==> src/rtl/updi_target_phy.sv <==
// updi_target_phy: target-side UPDI PHY, half-duplex 12-bit frame receiver and transmitter
module updi_target_phy #(
    parameter int CLKS_PER_BIT = 4,
    parameter int GUARD_BITS   = 2
) (
    input  logic       clk,
    input  logic       rst,
    input  logic       rx_line,
    output logic       tx_line,
    output logic       tx_oe,
    output logic [7:0] rx_data,
    output logic       rx_valid,
    output logic       rx_parity_err,
    output logic       rx_frame_err,
    output logic       break_det,
    input  logic [7:0] tx_data,
    input  logic       tx_valid,
    output logic       tx_ready,
    output logic       tx_done
);
    localparam int HALF = CLKS_PER_BIT / 2;
    localparam int CW = $clog2(CLKS_PER_BIT) + 1;
    localparam int GW = $clog2((GUARD_BITS + 1) * CLKS_PER_BIT) + 1;
    localparam logic [CW-1:0] R_HALF = CW'(HALF > 0 ? HALF - 1 : 0);
    localparam logic [CW-1:0] R_BIT = CW'(CLKS_PER_BIT - 1);
    localparam logic [GW-1:0] T_BIT = GW'(CLKS_PER_BIT - 1);
    localparam logic [GW-1:0] T_GLOAD = GW'(GUARD_BITS > 0 ? GUARD_BITS * CLKS_PER_BIT - 1 : 0);
    localparam logic [1:0] R_IDLE = 2'd0, R_START = 2'd1, R_BITS = 2'd2, R_BREAK = 2'd3;
    localparam logic [1:0] T_IDLE = 2'd0, T_GUARD = 2'd1, T_SHIFT = 2'd2;

    logic          s1_q, s2_q;
    logic [1:0]    r_q, r_d;
    logic [CW-1:0] rcnt_q, rcnt_d;
    logic [3:0]    rbit_q, rbit_d;
    logic [9:0]    rsh_q, rsh_d;
    logic [10:0]   frame;
    logic [7:0]    rx_data_q, rx_data_d;
    logic          rx_valid_q, rx_valid_d, perr_q, perr_d, ferr_q, ferr_d, brk_q, brk_d;
    logic [1:0]    t_q, t_d;
    logic [GW-1:0] tcnt_q, tcnt_d;
    logic [3:0]    tbit_q, tbit_d;
    logic [11:0]   tsh_q, tsh_d;
    logic          done_q, done_d;

    // k=11 sample joined with the ten earlier samples; bit 0 is d0
    assign frame = {s2_q, rsh_q};

    assign tx_ready      = !rst && t_q == T_IDLE && r_q == R_IDLE && s2_q;
    assign tx_oe         = t_q == T_SHIFT;
    assign tx_line       = t_q == T_SHIFT ? tsh_q[0] : 1'b1;
    assign rx_data       = rx_data_q;
    assign rx_valid      = rx_valid_q;
    assign rx_parity_err = perr_q;
    assign rx_frame_err  = ferr_q;
    assign break_det     = brk_q;
    assign tx_done       = done_q;

    // Receive FSM: mid-bit sampling, held idle while the transmitter owns the wire
    always_comb begin
        r_d        = r_q;
        rcnt_d     = rcnt_q - 1'b1;
        rbit_d     = rbit_q;
        rsh_d      = rsh_q;
        rx_data_d  = rx_data_q;
        rx_valid_d = 1'b0;
        perr_d     = perr_q;
        ferr_d     = ferr_q;
        brk_d      = 1'b0;
        case (r_q)
            R_IDLE: if (!s2_q && t_q == T_IDLE) begin
                r_d    = HALF == 0 ? R_BITS : R_START;
                rcnt_d = HALF == 0 ? R_BIT : R_HALF;
                rbit_d = 4'd1;
            end
            R_START: if (rcnt_q == '0) begin
                r_d    = s2_q ? R_IDLE : R_BITS;
                rcnt_d = R_BIT;
                rbit_d = 4'd1;
            end
            R_BITS: if (rcnt_q == '0) begin
                rsh_d  = frame[10:1];
                rcnt_d = R_BIT;
                rbit_d = rbit_q + 4'd1;
                if (rbit_q == 4'd11) begin
                    r_d = frame == '0 ? R_BREAK : R_IDLE;
                    if (frame != '0) begin
                        rx_valid_d = 1'b1;
                        rx_data_d  = frame[7:0];
                        perr_d     = ^frame[8:0];
                        ferr_d     = !(frame[9] && frame[10]);
                    end
                end
            end
            R_BREAK: if (s2_q) begin
                r_d   = R_IDLE;
                brk_d = 1'b1;
            end
            default: r_d = R_IDLE;
        endcase
    end

    // Transmit FSM: guard time, then start, data LSB-first, even parity, two stops
    always_comb begin
        t_d    = t_q;
        tcnt_d = tcnt_q - 1'b1;
        tbit_d = tbit_q;
        tsh_d  = tsh_q;
        done_d = 1'b0;
        case (t_q)
            T_IDLE: if (tx_valid && tx_ready) begin
                tsh_d  = {2'b11, ^tx_data, tx_data, 1'b0};
                t_d    = GUARD_BITS == 0 ? T_SHIFT : T_GUARD;
                tcnt_d = GUARD_BITS == 0 ? T_BIT : T_GLOAD;
                tbit_d = 4'd0;
            end
            T_GUARD: if (tcnt_q == '0) begin
                t_d    = T_SHIFT;
                tcnt_d = T_BIT;
            end
            T_SHIFT: if (tcnt_q == '0) begin
                tcnt_d = T_BIT;
                tsh_d  = {1'b1, tsh_q[11:1]};
                tbit_d = tbit_q + 4'd1;
                t_d    = tbit_q == 4'd11 ? T_IDLE : T_SHIFT;
                done_d = tbit_q == 4'd11;
            end
            default: t_d = T_IDLE;
        endcase
    end

    // State registers and line synchronizer; reset aborts any frame in flight
    always_ff @(posedge clk) begin
        if (rst) begin
            s1_q       <= 1'b1;
            s2_q       <= 1'b1;
            r_q        <= R_IDLE;
            rcnt_q     <= '0;
            rbit_q     <= '0;
            rsh_q      <= '0;
            rx_data_q  <= '0;
            rx_valid_q <= 1'b0;
            perr_q     <= 1'b0;
            ferr_q     <= 1'b0;
            brk_q      <= 1'b0;
            t_q        <= T_IDLE;
            tcnt_q     <= '0;
            tbit_q     <= '0;
            tsh_q      <= '1;
            done_q     <= 1'b0;
        end else begin
            s1_q       <= rx_line;
            s2_q       <= s1_q;
            r_q        <= r_d;
            rcnt_q     <= rcnt_d;
            rbit_q     <= rbit_d;
            rsh_q      <= rsh_d;
            rx_data_q  <= rx_data_d;
            rx_valid_q <= rx_valid_d;
            perr_q     <= perr_d;
            ferr_q     <= ferr_d;
            brk_q      <= brk_d;
            t_q        <= t_d;
            tcnt_q     <= tcnt_d;
            tbit_q     <= tbit_d;
            tsh_q      <= tsh_d;
            done_q     <= done_d;
        end
    end
endmodule

==> config.mk <==
export PLATFORM = asap7
export DESIGN_NAME = updi_target_phy
export DESIGN_NICKNAME = d
export VERILOG_FILES = /design/src/rtl/updi_target_phy.sv
export SDC_FILE = /design/constraint.sdc
export NUM_CORES = 1
export LEC_CHECK = 0
export BUFFER_PORTS_ARGS = -buffer_cell BUFx2_ASAP7_75t_R
export CORE_AREA = 2 2 10.5 10.7
export CORNER = TC
export CTS_CLUSTER_SIZE = 20
export DETAILED_ROUTE_END_ITERATION = 6
export DIE_AREA = 0 0 12.5 12.7
export PLACE_DENSITY = 0.78
export REMOVE_ABC_BUFFERS = 1
export SETUP_SLACK_MARGIN = 40.0
export SLEW_MARGIN = 15
export SYNTH_ARGS = -nofsm -noshare
export SYNTH_HDL_FRONTEND = slang
export SYNTH_SLANG_ARGS = --single-unit
==> constraint.sdc <==
# times in ps, capacitances in fF
create_clock -name clk -period 690 [get_ports clk]
set_input_delay 69 -clock clk [delete_from_list [all_inputs] [get_ports clk]]
set_output_delay 69 -clock clk [all_outputs]
set_load 2 [all_outputs]
==> flow_metrics.py, run 1 <==
metrics = {
    "drt": {
        "drcViolationCount": 0,
        "drt_iter0_drc": 81,
        "firstDrtPassIters": 4,
        "drt-total-wl_um": 621,
        "viasPerCell": 6.546,
        "postRouteAntennaNets": 0,
        "post_drt_wl_per_cell_um": 1.647,
        "vias": 2468,
    },
    "clock_network": {
        "ctsHtreeMaxLevel": 2,
        "clk_path_buf_depth": 2,
        "cts_made_buffers": 5,
        "cts_hold_buf": 0,
        "path_clk_slew_ps": 48,
        "cts_resized": 0,
        "clock_latency_ps": 59,
        "clock_sinks": 55,
        "cts-root-buf": "BUFx2",
        "cts_setup_buffers": 0,
        "cts_tree": "done",
    },
    "sta": {
        "worstMarginPinSlew_ps": 172.3,
        "max_freq_mhz": 2485,
        "rsz0062_at_grt": "false",
        "clock_skew_ps": 6.907,
        "post-route-period-util_pct": 58.33,
        "setup_tns_ps": 0,
        "slew_headroom_pct": 46.15,
        "hold_viol_final": 0,
        "fin_crit_ps": 402.5,
        "setup_viol": 0,
        "slew_violations": 0,
        "fin_ws_ps": 287.5,
    },
    "worst_setup_path": {
        "criticalPathCategory": "reg2out",
        "critPathArrivalTime_ps": 333,
        "cp-startpoint": "t_q[1]",
        "start_kind": "register",
        "end_kind": "output port",
        "crit_fanout": 19,
        "r2r_start": "r_q[0]",
        "worstPathRequired_ps": 621,
    },
    "power": {
        "fin_total_pwr_mw": 0.2411,
        "powerDensity_nw_per_um2": 5625,
        "ir_worst_vdd_mv": 1.374,
        "power.static_leakage_nw": 37.75,
    },
    "floorplanning": {
        "rows": 31,
        "coreArea_um2": 70.51,
        "ioPinCount": 28,
        "die_w_um": 12.50,
        "die-area_um2": 158.8,
        "start_util_pct": 56.72,
        "die_h_um": 12.70,
    },
    "placement": {
        "dp_cells": 370,
        "gp_congestion": 0.5399,
        "dpl.hpwl_um": 450.7,
        "dpl_cell_area_um2": 42.18,
        "place_ws_ps": 314.1,
        "io_buffer_count": 27,
    },
    "grt": {
        "grt_use_total_pct": 4.811,
        "grt_pass1_wl_um": 1029,
        "grt_pass1_vias": 2311,
        "grt_max_degree": 43,
        "grt_overflow": 0,
    },
    "logic_synthesis": {
        "synth.distinct_cells": 31,
        "ys_seq_elements": 55,
        "seq_area_frac_synth_pct": 40.10,
        "synthArstFlopShare_pct": 0,
        "ys_warn_count": 1,
        "synth_area_per_cell_um2": 0.1347,
        "synth_area_um2": 39.99,
        "ys.flop_type": "DFFHQNx1",
        "syn_inst": 297,
    },
    "finish": {
        "num-fill-cells": 358,
        "multi_input_area_um2": 20.48,
        "syn2layout_area_growth_pct": 7.182,
        "final_common_cell": "DFFHQNx1",
        "drive_gt1_share_pct": 36.83,
        "fin_nets": 327,
        "layout.cells.most_common_list": "DFFHQNx1, INVx1, NAND2x1",
        "regArea_um2": 16.04,
        "fin_area_um2": 42.87,
        "instances_no_fill": 377,
        "diodes": 0,
    },
    "job": {
        "cap_violations": 0,
    },
    "worst_hold_path": {
        "worstHoldStart": "rx_line",
        "min_path_type": "in2reg",
    },
    "run_status": {
        "outcome": "complete, no violations",
    },
}
## cells by family (layout without fill, tap and decap cells)
family	count (synthesis)	after routing	share of synthesized area, %
buf+inv	58	76	8.677
flops	55	55	40.10
compound gates	68	68	19.98
xor+xnor	22	22	8.822
simple gates	94	94	22.42
## worst paths after layout
check                  to  slack, ps  cells after the start
min                  s1_q         23                      2
min reg2reg          s2_q         43                      1
max                 tx_oe        288                      4
max reg2reg  rx_frame_err        309                      5
## final cells by class
| class | count | share of cell area, % |
|---|---|---|
| Timing Repair Buffer | 28 | 4.796 |
| Multi-Input combinational cell | 184 | 47.79 |
| Tap cell | 62 | 4.218 |
| Clock buffer | 7 | 1.599 |
| Sequential cell | 55 | 37.41 |
| Inverter | 41 | 4.184 |
## registers in the layout (all words and copies together), names as in the netlist, 2 cells and up
register	flops
tcnt_q	5
tsh_q	10
t_q	2
tbit_q	4
rx_data	8
r_q	2
rbit_q	4
rcnt_q	3
rsh_q	10
## synthesized netlist by cell type, types with 3 or more instances
cell type	number	share of area [%]
XOR2x2	4	1.6
BUFx6f	3	1.1
OR3x1	8	1.7
AO21x1	5	1.1
BUFx2	11	2.0
NOR2x1	6	1.3
AO221x1	4	1.5
OA211x2	31	9.0
OR2x2	3	0.66
AOI21x1	6	1.7
AND3x1	17	3.7
NAND2x1	36	7.9
OA21x2	6	1.5
OAI21x1	11	3.2
DFFHQNx1	55	40
AND2x2	12	2.6
INVx1	41	4.5
XNOR2x2	18	7.2
## routing by layer
metal,wire length [µm],vias up,global-route usage [%]
M1,-,1035,-
M2,243,1302,10.44
M3,301,112,9.355
M4,62,19,2.524
M5,13,0,1.143
M6,0,0,0
M7,0,-,0
## worst max-delay path: stages (launching register included)
cell,delay (ps)
DFFHQNx1,83
INVx1,26
NAND2x1,81
INVx1,48
BUFx2,36
## power breakdown
group | total [mW] | switching (mW) | internal, mW
Clock | 0.0444 | 0.0282 | 0.0162
Sequential | 0.123 | 0.0127 | 0.111
Combinational | 0.0735 | 0.0323 | 0.0412
## metrics by stage
step	util (%)	hold WS, ps
after CTS	60.79	23.46
after detailed placement	59.82	46.91
after global routing	60.79	19.91
final	60.79	23.30
after global placement	59.82	46.23
after floorplan	-	45.68
Note: power is estimated with default switching activity, not from simulation.
==> run 2, diff against run 1 <==
Settings changed: CORE_AREA 2 2 10.5 10.7 to 2 2 10.8 11, DIE_AREA 0 0 12.5 12.7 to 0 0 12.8 13, PLACE_DENSITY 0.78 to 0.76.
Clock period 690 ps to 330 ps, I/O delays scaled along.
==> run 2 against run 1 <==
Utilization fell by 2.8 points. Power rose by 110%. Cell count up 3.2%. Largest power group unchanged. Critical path depth rose by 2. Non-clock buffer count increased by 9. Clock-buffer cell count up 1. Global-route usage down 0.34 points. Clock skew down 0.35 ps. Clock power up 110%. Critical path type is now reg2reg. Final area rose by 2.3%. Highest routed layer unchanged.
==> flow_metrics.py, run 2 (synthesis results as in run 1) <==
metrics = {
    "grt": {
        "grt_overflow": 0,
        "grt_pass1_vias": 2371,
        "grt_max_degree": 29,
        "grt_pass1_wl_um": 1013,
        "grt_use_total_pct": 4.468,
    },
    "worst_hold_path": {
        "holdPathEnd": "s1_q",
        "min_path_type": "in2reg",
        "worstHoldStart": "rx_line",
        "holdPathStages": 3,
    },
    "placement": {
        "dpl.hpwl_um": 445.8,
        "gp_congestion": 0.5318,
        "dpl_cell_area_um2": 42.76,
        "dp_cells": 378,
        "io_buffer_count": 27,
        "place_ws_ps": 44.46,
    },
    "worst_setup_path": {
        "crit_fanout": 16,
        "end_kind": "register",
        "r2r_start": "r_q[0]",
        "worstPathRequired_ps": 376,
        "regToRegSetupSlack_ps": 49,
        "worstRegToRegCells": 6,
        "critPathArrivalTime_ps": 327,
        "criticalPathCategory": "reg2reg",
        "rr_endpoint": "rx_data[4]",
        "start_kind": "register",
    },
    "power": {
        "clkPwrFrac_pct": 18.4,
        "power_frac_seq_pct": 50.6,
        "powerDensity_nw_per_um2": 11570,
        "switching_power_mw": 0.1534,
        "power.static_leakage_nw": 39.47,
        "p_comb_share_pct": 31.0,
        "switching_share_pct": 30.22,
        "ir_worst_vdd_mv": 2.620,
        "power.internal_mw": 0.3541,
    },
    "sta": {
        "worstMarginPinSlew_ps": 80.33,
        "max_freq_mhz": 3553,
        "rsz0062_at_grt": "false",
        "setup_viol": 0,
        "setup_tns_ps": 0,
        "slew_headroom_pct": 74.90,
        "clock_skew_ps": 6.555,
        "fin_crit_ps": 281.4,
        "post-route-period-util_pct": 85.28,
        "slew_violations": 0,
        "fin_ws_ps": 48.57,
        "hold_viol_final": 0,
    },
    "clock_network": {
        "cts_tree": "done",
        "cts-root-buf": "BUFx2",
        "path_clk_slew_ps": 47,
        "cts_made_buffers": 5,
        "clk_path_buf_depth": 2,
        "clock_sinks": 55,
        "clock_latency_ps": 59,
        "ctsHtreeMaxLevel": 2,
    },
    "floorplanning": {
        "die-area_um2": 166.4,
        "ioPinCount": 28,
        "rows": 32,
        "start_util_pct": 52.91,
        "coreArea_um2": 75.58,
        "die_h_um": 13,
        "die_w_um": 12.80,
    },
    "drt": {
        "viasPerCell": 6.411,
        "vias": 2494,
        "drcViolationCount": 0,
        "firstDrtPassIters": 3,
        "postRouteAntennaNets": 0,
        "drt-total-wl_um": 604,
        "post_drt_wl_per_cell_um": 1.553,
        "drt_iter0_drc": 96,
    },
    "finish": {
        "fin_area_um2": 43.86,
        "drive_gt1_share_pct": 40.31,
        "diodes": 0,
        "instances_no_fill": 389,
        "fin_nets": 336,
        "syn2layout_area_growth_pct": 9.661,
        "final_common_cell": "DFFHQNx1",
        "layout.cells.most_common_list": "DFFHQNx1, INVx1, NAND2x1, BUFx2, OA211x2",
    },
    "job": {
        "cap_violations": 0,
    },
    "run_status": {
        "outcome": "complete, no violations",
    },
}
==> run 2: changes by cell type in the layout (fill, tap and decap cells not counted), moves of 2 or more <==
cell	delta
BUFx2	+4
DFFHQNx2	+2
DFFHQNx1	-2
BUFx3	+6
==> run 2: cell type report <==
class	instances	area, µm²
Inverter	41	1.808
Multi-Input combinational cell	184	20.56
Timing Repair Buffer	37	2.843
Clock buffer	8	0.7144
Sequential cell	55	16.07
Fill cell	379	31.73
Tap cell	64	1.866
==> run 2: metal layers <==
metal,up-vias,wire length (µm),track usage (%)
M5,0,12,0.9903
M6,0,0,0
M1,1054,-,-
M4,14,60,2.261
M7,-,0,0
M2,1327,243,9.396
M3,99,287,9.034
==> run 2: how the worst max path moves through the flow <==
stage                   endpoint  depth (start not counted)       from
finish                rx_data[4]                          6     r_q[0]
detailed placement     tbit_q[1]                          5  tcnt_q[0]
CTS                        tx_oe                          5     t_q[0]
floorplan           rx_frame_err                          5     r_q[0]
global route               tx_oe                          5     t_q[0]
global placement       tbit_q[1]                          5  tcnt_q[0]
==> run 2: power by group through the flow <==
stage / logic [mW] / clock network [mW] / registers [mW]
3_5_place_dp: 0.155 / 0 / 0.266
3_3_place_gp: 0.153 / 0 / 0.266
5_1_grt: 0.165 / 0.0991 / 0.259
4_1_cts: 0.157 / 0.0944 / 0.256
6_report: 0.157 / 0.0935 / 0.257
2_1_floorplan: 0.137 / 0 / 0.264
==> run 2: what timing repair did <==
item                       in CTS  in global routing
setup buffers                   1                  0
setup endpoints to repair       9                 17
hold endpoints to repair        3                  0
resized for setup               3                  3
hold buffers                    2                  0
cloned                          0                  0
==> run 2: worst max-delay path, cell delays in order (launching register included) <==
cell and delay, ps:
DFFHQNx2 79, INVx1 25, OR3x1 46, OR3x1 37
BUFx3 34, NAND2x1 17, OA211x2 28
==> run 2: stage by stage <==
| step | power, mW | hold slack [ps] | utilization, % |
|---|---|---|---|
| after floorplan | 0.4005 | 27.71 | - |
| final | 0.5075 | 7.147 | 58.02 |
| after global routing | 0.5224 | 3.886 | 58.02 |
| after detailed placement | 0.4213 | 48.10 | 56.58 |
| after CTS | 0.5082 | 6.487 | 57.97 |
| after global placement | 0.4194 | 49.30 | 56.58 |
==> run 3, diff against run 2 <==
Settings changed: BUFFER_PORTS_ARGS -buffer_cell BUFx2_ASAP7_75t_R to default, CORE_AREA 2 2 10.8 11 to 2 2 10.5 10.7, DIE_AREA 0 0 12.8 13 to 0 0 12.5 12.7, DONT_BUFFER_PORTS from default to 1, PLACE_DENSITY 0.76 to 0.77.
==> run 3 against run 2 <==
Hold slack worse by 1.7 ps. First-iteration DRC count up 29%. Combinational power up 4%. Non-clock buffer count down 10. Critical path type unchanged. Critical endpoint unchanged. Largest cell class unchanged.
==> flow_metrics.py, run 3 (synthesis results as in run 1) <==
metrics = {
    "drt": {
        "firstDrtPassIters": 4,
        "wl_m2_um": 250,
        "dr_wl_m3_um": 298,
        "drt_iter0_drc": 124,
        "m4_length_um": 58,
        "postRouteAntennaNets": 0,
        "viasPerCell": 6.732,
        "vias": 2538,
        "drcViolationCount": 0,
        "drt-total-wl_um": 622,
        "post_drt_wl_per_cell_um": 1.650,
    },
    "power": {
        "power.static_leakage_nw": 38.04,
        "ir_worst_vdd_mv": 2.767,
        "powerDensity_nw_per_um2": 11780,
        "fin_total_pwr_mw": 0.5079,
    },
    "floorplanning": {
        "die-area_um2": 158.8,
        "die_w_um": 12.50,
        "rows": 31,
        "ioPinCount": 28,
        "start_util_pct": 56.72,
        "die_h_um": 12.70,
        "coreArea_um2": 70.51,
    },
    "run_status": {
        "outcome": "complete, no violations",
    },
    "sta": {
        "timing.hold.ws_ps": 5.400,
        "max_freq_mhz": 3590,
        "clock_skew_ps": 5.959,
        "hold_viol_final": 0,
        "worstMarginPinSlew_ps": 110.9,
        "setup_tns_ps": 0,
        "post-route-period-util_pct": 84.40,
        "rsz0062_at_grt": "false",
        "setup_viol": 0,
        "fin_ws_ps": 51.49,
        "slew_headroom_pct": 65.36,
        "slew_violations": 0,
        "fin_crit_ps": 278.5,
    },
    "worst_setup_path": {
        "end_kind": "register",
        "crit_path_max_incr_delay_ps": 78,
        "criticalPathCategory": "reg2reg",
        "crit_fanout": 16,
        "start_kind": "register",
        "crit_slowest_cell": "DFFHQNx2",
        "critical_path.cell_chain": "INVx1, OR3x1, OR3x1, BUFx3, NAND2x1, OA211x2",
        "cpMostUsedCell": "OR3x1",
        "worstPathRequired_ps": 377,
        "critPathArrivalTime_ps": 326,
    },
    "clock_network": {
        "clk_path_buf_depth": 2,
        "clock_latency_ps": 58,
        "clock_sinks": 55,
        "cts_made_buffers": 5,
        "path_clk_slew_ps": 46,
        "ctsHtreeMaxLevel": 2,
        "cts-root-buf": "BUFx2",
        "cts_tree": "done",
    },
    "placement": {
        "place_ws_ps": 43.22,
        "gp_congestion": 0.5338,
        "dpl_cell_area_um2": 40.82,
        "io_buffer_count": 0,
        "dpl.hpwl_um": 448.5,
        "dp_cells": 350,
    },
    "finish": {
        "instances_no_fill": 377,
        "drive_gt1_share_pct": 38.10,
        "final_common_cell": "DFFHQNx1",
        "utilization_pct": 61.17,
        "diodes": 0,
        "multi_input_area_um2": 20.65,
        "syn2layout_area_growth_pct": 7.838,
        "fin_area_um2": 43.13,
        "num-fill-cells": 360,
        "layout.cells.most_common_list": "DFFHQNx1, INVx1, NAND2x1",
        "regArea_um2": 16.07,
        "fin_nets": 326,
    },
    "job": {
        "cap_violations": 0,
    },
    "grt": {
        "grt_max_degree": 22,
        "grt_pass1_wl_um": 1014,
        "grt_use_total_pct": 4.737,
        "grt_pass1_vias": 2277,
        "grt_overflow": 0,
    },
    "worst_hold_path": {
        "min_path_type": "in2reg",
    },
}
run 3: cell types whose count changed in the layout (fill, tap and decap cells not counted), sizes merged:
| cell | delta |
|---|---|
| BUF | -10 |
run 3: metal layers:
| metal | share of wire, % | GRT usage, % |
|---|---|---|
| M2 | 40 | 10.49 |
| M3 | 48 | 8.959 |
| M4 | 9.3 | 2.422 |
| M5 | 2.3 | 1.295 |
| M6 | 0 | 0 |
| M7 | 0 | 0 |
run 3: power by group:
group          switching, mW  internal [mW]
clock network         0.0594         0.0295
logic                 0.0699         0.0926
registers             0.0250          0.232
total                  0.154          0.354
run 3: layout make-up:
type                            count  share of cell area [%]
Multi-Input combinational cell    184                   47.87
Sequential cell                    55                   37.26
Timing Repair Buffer               27                   4.970
Tap cell                           62                   4.192
Inverter                           41                   4.158
Clock buffer                        8                   1.555
run 3: worst max-delay path: cells and delay by family, from the launching register on:
kind	cells	cell delay (ps)
AO/OA/AOI/OAI	1	28
buffers and inverters	2	59
flip-flops	1	78
AND/OR/NAND/NOR	3	99
run 3: final timing paths:
path	from	to	slack [ps]	depth (start not counted)
max	r_q[0]	rx_data[4]	51	6
min	rx_line	s1_q	5	3
max reg2reg	r_q[0]	rx_data[4]	51	6
min reg2reg	s1_q	s2_q	48	1
run 3: timing repair:
| action | in CTS | in global routing |
|---|---|---|
| resized for setup | 1 | 4 |
| pin swaps | 0 | 0 |
| setup buffers | 0 | 4 |
| endpoints found under the hold margin | 18 | 2 |
| hold buffers | 14 | 1 |
| endpoints found under the setup margin | 8 | 16 |
